[src/rtl/mem_responder.sv]
// mem_responder: unified word memory slave with a request/response handshake and WAIT_CYCLES wait states.
// Define MEM_BYTE_LANE_EN to add the req_byte input for LDRB/STRB byte-lane accesses.
module mem_responder #(
   parameter int ADDR_W      = 6,
   parameter int WAIT_CYCLES = 2
) (
   input  logic        clk,
   input  logic        reset,
   input  logic        req_valid,
   output logic        req_ready,
   input  logic        req_we,
   input  logic [31:0] req_addr,
   input  logic [31:0] req_wdata,
`ifdef MEM_BYTE_LANE_EN
   input  logic        req_byte,
`endif
   output logic        rsp_valid,
   output logic [31:0] rsp_rdata,
   output logic        rsp_err
);

   localparam int         DEPTH     = 2**ADDR_W;
   localparam logic [7:0] WAIT_INIT = 8'(WAIT_CYCLES);

   typedef enum logic [1:0] {S_IDLE, S_WAIT, S_RESP} state_t;

   state_t            state, state_nxt;
   logic [7:0]        cnt, cnt_nxt;
   logic              enter_resp;
   logic [31:0]       addr_q, wdata_q;
   logic              we_q;
   logic [31:0]       acc_addr, acc_wdata;
   logic              acc_we, acc_byte, acc_err;
   logic [ADDR_W-1:0] acc_idx;
   logic [1:0]        acc_lane;
   logic [31:0]       rd_word, rd_data, wr_word;
   logic [7:0]        rd_byte;
   logic [31:0]       mem [DEPTH];

   assign req_ready = (state == S_IDLE);
   assign rsp_valid = (state == S_RESP);

   // NOTE: every signal written here gets a default first so no latch is inferred.
   always_comb begin
      state_nxt  = state;
      cnt_nxt    = cnt;
      enter_resp = 1'b0;
      case (state)
         S_IDLE: if (req_valid) begin
            cnt_nxt = WAIT_INIT;
            if (WAIT_CYCLES == 0) begin
               state_nxt  = S_RESP;
               enter_resp = 1'b1;
            end else begin
               state_nxt = S_WAIT;
            end
         end
         S_WAIT: begin
            cnt_nxt = cnt - 8'd1;
            if (cnt == 8'd1) begin
               state_nxt  = S_RESP;
               enter_resp = 1'b1;
            end
         end
         S_RESP:  state_nxt = S_IDLE;
         default: state_nxt = S_IDLE;
      endcase
   end

   // With zero wait states the access happens on the acceptance edge, before the holding registers load.
   assign acc_addr  = (state == S_IDLE) ? req_addr  : addr_q;
   assign acc_wdata = (state == S_IDLE) ? req_wdata : wdata_q;
   assign acc_we    = (state == S_IDLE) ? req_we    : we_q;
`ifdef MEM_BYTE_LANE_EN
   logic byte_q;
   assign acc_byte  = (state == S_IDLE) ? req_byte  : byte_q;
   always_ff @(posedge clk or posedge reset) begin
      if (reset)                              byte_q <= 1'b0;
      else if (state == S_IDLE && req_valid) byte_q <= req_byte;
   end
`else
   assign acc_byte  = 1'b0;
`endif

   assign acc_idx  = acc_addr[ADDR_W+1:2];
   assign acc_lane = acc_addr[1:0];
   assign acc_err  = ((acc_lane != 2'd0) && !acc_byte) || (acc_addr[31:ADDR_W+2] != '0);

   assign rd_word = mem[acc_idx];
   assign rd_byte = rd_word[{acc_lane, 3'b000} +: 8];
   assign rd_data = acc_byte ? {24'h0, rd_byte} : rd_word;

   always_comb begin
      wr_word = acc_wdata;
      if (acc_byte) begin
         wr_word = rd_word;
         wr_word[{acc_lane, 3'b000} +: 8] = acc_wdata[7:0];
      end
   end

   // NOTE: the array has no reset; reset only returns control to IDLE and leaves contents intact.
   always_ff @(posedge clk) begin
      if (enter_resp && acc_we && !acc_err && !reset)
         mem[acc_idx] <= wr_word;
   end

   always_ff @(posedge clk or posedge reset) begin
      if (reset) begin
         state     <= S_IDLE;
         cnt       <= 8'd0;
         addr_q    <= 32'd0;
         wdata_q   <= 32'd0;
         we_q      <= 1'b0;
         rsp_rdata <= 32'd0;
         rsp_err   <= 1'b0;
      end else begin
         state <= state_nxt;
         cnt   <= cnt_nxt;
         if (state == S_IDLE && req_valid) begin
            addr_q  <= req_addr;
            wdata_q <= req_wdata;
            we_q    <= req_we;
         end
         if (enter_resp) begin
            rsp_err   <= acc_err;
            rsp_rdata <= acc_err ? 32'd0 : (acc_we ? acc_wdata : rd_data);
         end
      end
   end

endmodule

[config.mk]
export PLATFORM = ihp-sg13g2
export DESIGN_NAME = mem_responder
export DESIGN_NICKNAME = d
export VERILOG_FILES = /design/src/rtl/mem_responder.sv
export SDC_FILE = /design/constraint.sdc
export NUM_CORES = 2
export LEC_CHECK = 0
export BUFFER_PORTS_ARGS = -buffer_cell sg13g2_buf_4
export CAP_MARGIN = 20
export CELL_PAD_IN_SITES_DETAIL_PLACEMENT = 0
export CELL_PAD_IN_SITES_GLOBAL_PLACEMENT = 1
export CORE_UTILIZATION = 45
export CTS_CLUSTER_SIZE = 7
export DETAILED_ROUTE_END_ITERATION = 7
export PLACE_DENSITY = 0.67
export SYNTH_ARGS = -nofsm -noshare
export SYNTH_HDL_FRONTEND = slang
export SYNTH_SLANG_ARGS = --single-unit
export TNS_END_PERCENT = 100
[constraint.sdc]
create_clock -name clk -period 2.95 [get_ports clk]
set_input_delay 0.59 -clock clk [delete_from_list [all_inputs] [get_ports clk]]
set_output_delay 0.59 -clock clk [all_outputs]
set_load 0.01 [all_outputs]
==> results.toml <==
[worst_hold_path]
whs_endpoint = "mem[33][13]"
worstHoldStart = "mem[33][13]"
hold_depth = 1
hold_path_class = "reg2reg"

[logic_synthesis]
synth.cell_area_mm2 = 0.186
synth.ff_latch_count = 2156
synth_warnings = 1
synthTopCellsByArea = "dfrbpq_1, mux2_1, a22oi_1"
yosys_most_used_dff = "dfrbpq_1"
yosysTopAreaCellShare_pct = 56.7
ys_types = 38
postSynthCellCount = 7638
yosysTopAreaCell = "dfrbpq_1"
syn_area_per_cell_um2 = 24.4
synth.most_common_cell = "mux2_1"
yosysSeqAreaShare_pct = 56.7
ys_top_cells_by_count = "mux2_1, dfrbpq_1, a22oi_1"

[timing]
hold_viol_final = 0
period_share_pct = 94.7
slew_viol_final = 0
tightest_slew_ps = 979
fin_skew_ps = 15.2
relSlewSlack_pct = 61.0
fin_crit_ps = 2790
setup_viol = 0
drv_fanout = 3
finalSetupTns_ps = 0
rsz0062_at_grt = "no"
hold_ws_ps = 313
fmax_mhz = 358

[placed_design]
io_buffers = 102
hpwl_um = 410000
gp_congestion = 0.511
place_area_mm2 = 0.202

[final_layout]
nets = 10700
stdcell_area_mm2 = 0.221
synthToLayoutAreaGrowth_pct = 18.3
drive_above_1_share_pct = 11.0
fillers = 21300

[setup_path]
cp_slowest_stage_delay_ps = 400
cp.arrival_ps = 3140
end_kind = "register"
worst_r2r_endpoint = "mem[44][18]"
r2r-start = "state[1]"
setup.worst_path.class = "reg2reg"
critical-path-slowest-cell = "nor2_2"
critPathMaxFanout = 8
worstSetupStartpointType = "register"
crit_family = "simple AND/OR/NAND/NOR gates"
path_buf_inv = 6
crit_path_start = "state[1]"
reg2reg_depth = 12
crit_chain = "or2_2, buf_16, buf_2, buf_4, mux2_1, and2_1, buf_8, nand2_1, nor2_2, buf_8, buf_4, mux2_1"
reg2reg_setup_slack_ps = 160
crit_required_ps = 3290

[cts]
cts_buffers = 389
cts_tree = "built"
clockRootBuffer = "buf_16"
cts_htree_levels = 6
clock-sinks = 2156
holdBufCountCts = 0
cts.clk_slew.worst_paths_ps = 20
clk_latency_ps = 480
clockBufferDepth = 4

[route]
routedWlPerCell_um = 51.1
avgViaCountPerCell = 6.72
wl_metal2_um = 259000
vias = 71800
dr.pass1.iters = 5
dr_wl_metal4_um = 27600
drtIter0Drc = 5169
routed_wl_um = 546000
drtAntennaViolNets = 0
metal3_length_um = 258000
drcViolationCount = 0

[global_routing]
grt-ovfl-total = 0
grt_pass1_wl_um = 735000
gr-usage-all-layers_pct = 14.8
grt_max_degree = 17
grt_pass1_vias = 73800
antenna_found_initial = 7

[floorplan]
tap_cells = 0
die_x_um = 679
rows = 169
pin_count = 103
die-area_mm2 = 0.460
initial_core_util_pct = 45.4
coreArea_mm2 = 0.411
die_y_um = 679

[outcome]
status = "finished with violations"
failed_checks = "fanout limit"

[power]
total_power_mw = 92.9
p_leak_nw = 13400
powerDensity_mw_per_mm2 = 421
vdd_drop_max_mv = 7.43

[run]
cap_violations = 0
final cells by class:
| class | count | area [um^2] | share of cell area [%] |
|---|---|---|---|
| inverter | 24 | 145 | 0.0658 |
| sequential | 2156 | 106000 | 47.9 |
| antenna | 5 | 27.2 | 0.0123 |
| tie | 2048 | 14900 | 6.74 |
| timing repair buffer | 1514 | 15400 | 7.01 |
| clock buffer | 401 | 18200 | 8.25 |
| multi-input combinational | 4534 | 66200 | 30.0 |
routing by layer:
layer / vias up / share of wire [%] / GRT usage, %
Metal1: 33700 / - / -
Metal5: - / 0.34 / 0.120
Metal2: 35500 / 47 / 33.2
Metal4: 103 / 5.1 / 1.00
Metal3: 2459 / 47 / 25.5
power by group:
group          total (mW)  internal, mW  switching (mW)
combinational        22.8          5.87            16.9
sequential           40.6          40.4           0.236
clock                29.6          19.8            9.80
sequential cells by signal, indices dropped and copies added, names as in the netlist:
register,count
addr_q,32
cnt,8
mem,2048
rsp_err,1
rsp_rdata,32
state,2
wdata_q,32
we_q,1
what timing repair did:
action	4_1_cts	5_1_grt
setup endpoints to repair	114	354
pin swaps	10	6
setup buffers	7	9
resized for setup	10	14
through the flow:
step           setup WS, ps  util (%)  cells
5_1_grt                11.6      53.7  10700
4_1_cts                2.24      53.6  10700
3_3_place_gp           -203      49.1  10300
6_report                156      53.7  10700
3_5_place_dp           -205      49.1  10300
2_1_floorplan           297         -   9685
cell families (layout without fill, tap and decap cells):
kind of cell	after synthesis	count (layout)	synth area share (%)
muxes	2511	2511	24.4
DFF	2156	2156	56.7
AOI/OAI and AO/OA	1209	1209	7.02
buffers and inverters	947	1939	7.81
and+or+nand+nor	814	814	4.04
other	1	2053	0.00389
cells in the final DEF (no fill, tap or decap), drive strengths merged, types with 118 or more instances in the layout:
cell type / Yosys / final
o21ai: 193 / 193
nand2: 223 / 223
nand3: 132 / 132
mux2: 2511 / 2511
buf: 923 / 1915
a221oi: 118 / 118
dfrbpq: 2156 / 2156
tiehi: 1 / 2048
a22oi: 732 / 732
a21oi: 121 / 121
worst max-delay path by stage:
stage,to,cells after the start
global placement,mem[55][22],9
CTS,rsp_rdata[1],13
floorplan,addr_q[0],1
finish,mem[44][18],12
global route,rsp_rdata[1],10
detailed placement,mem[55][2],9
Power figures use the tool's default switching activity.
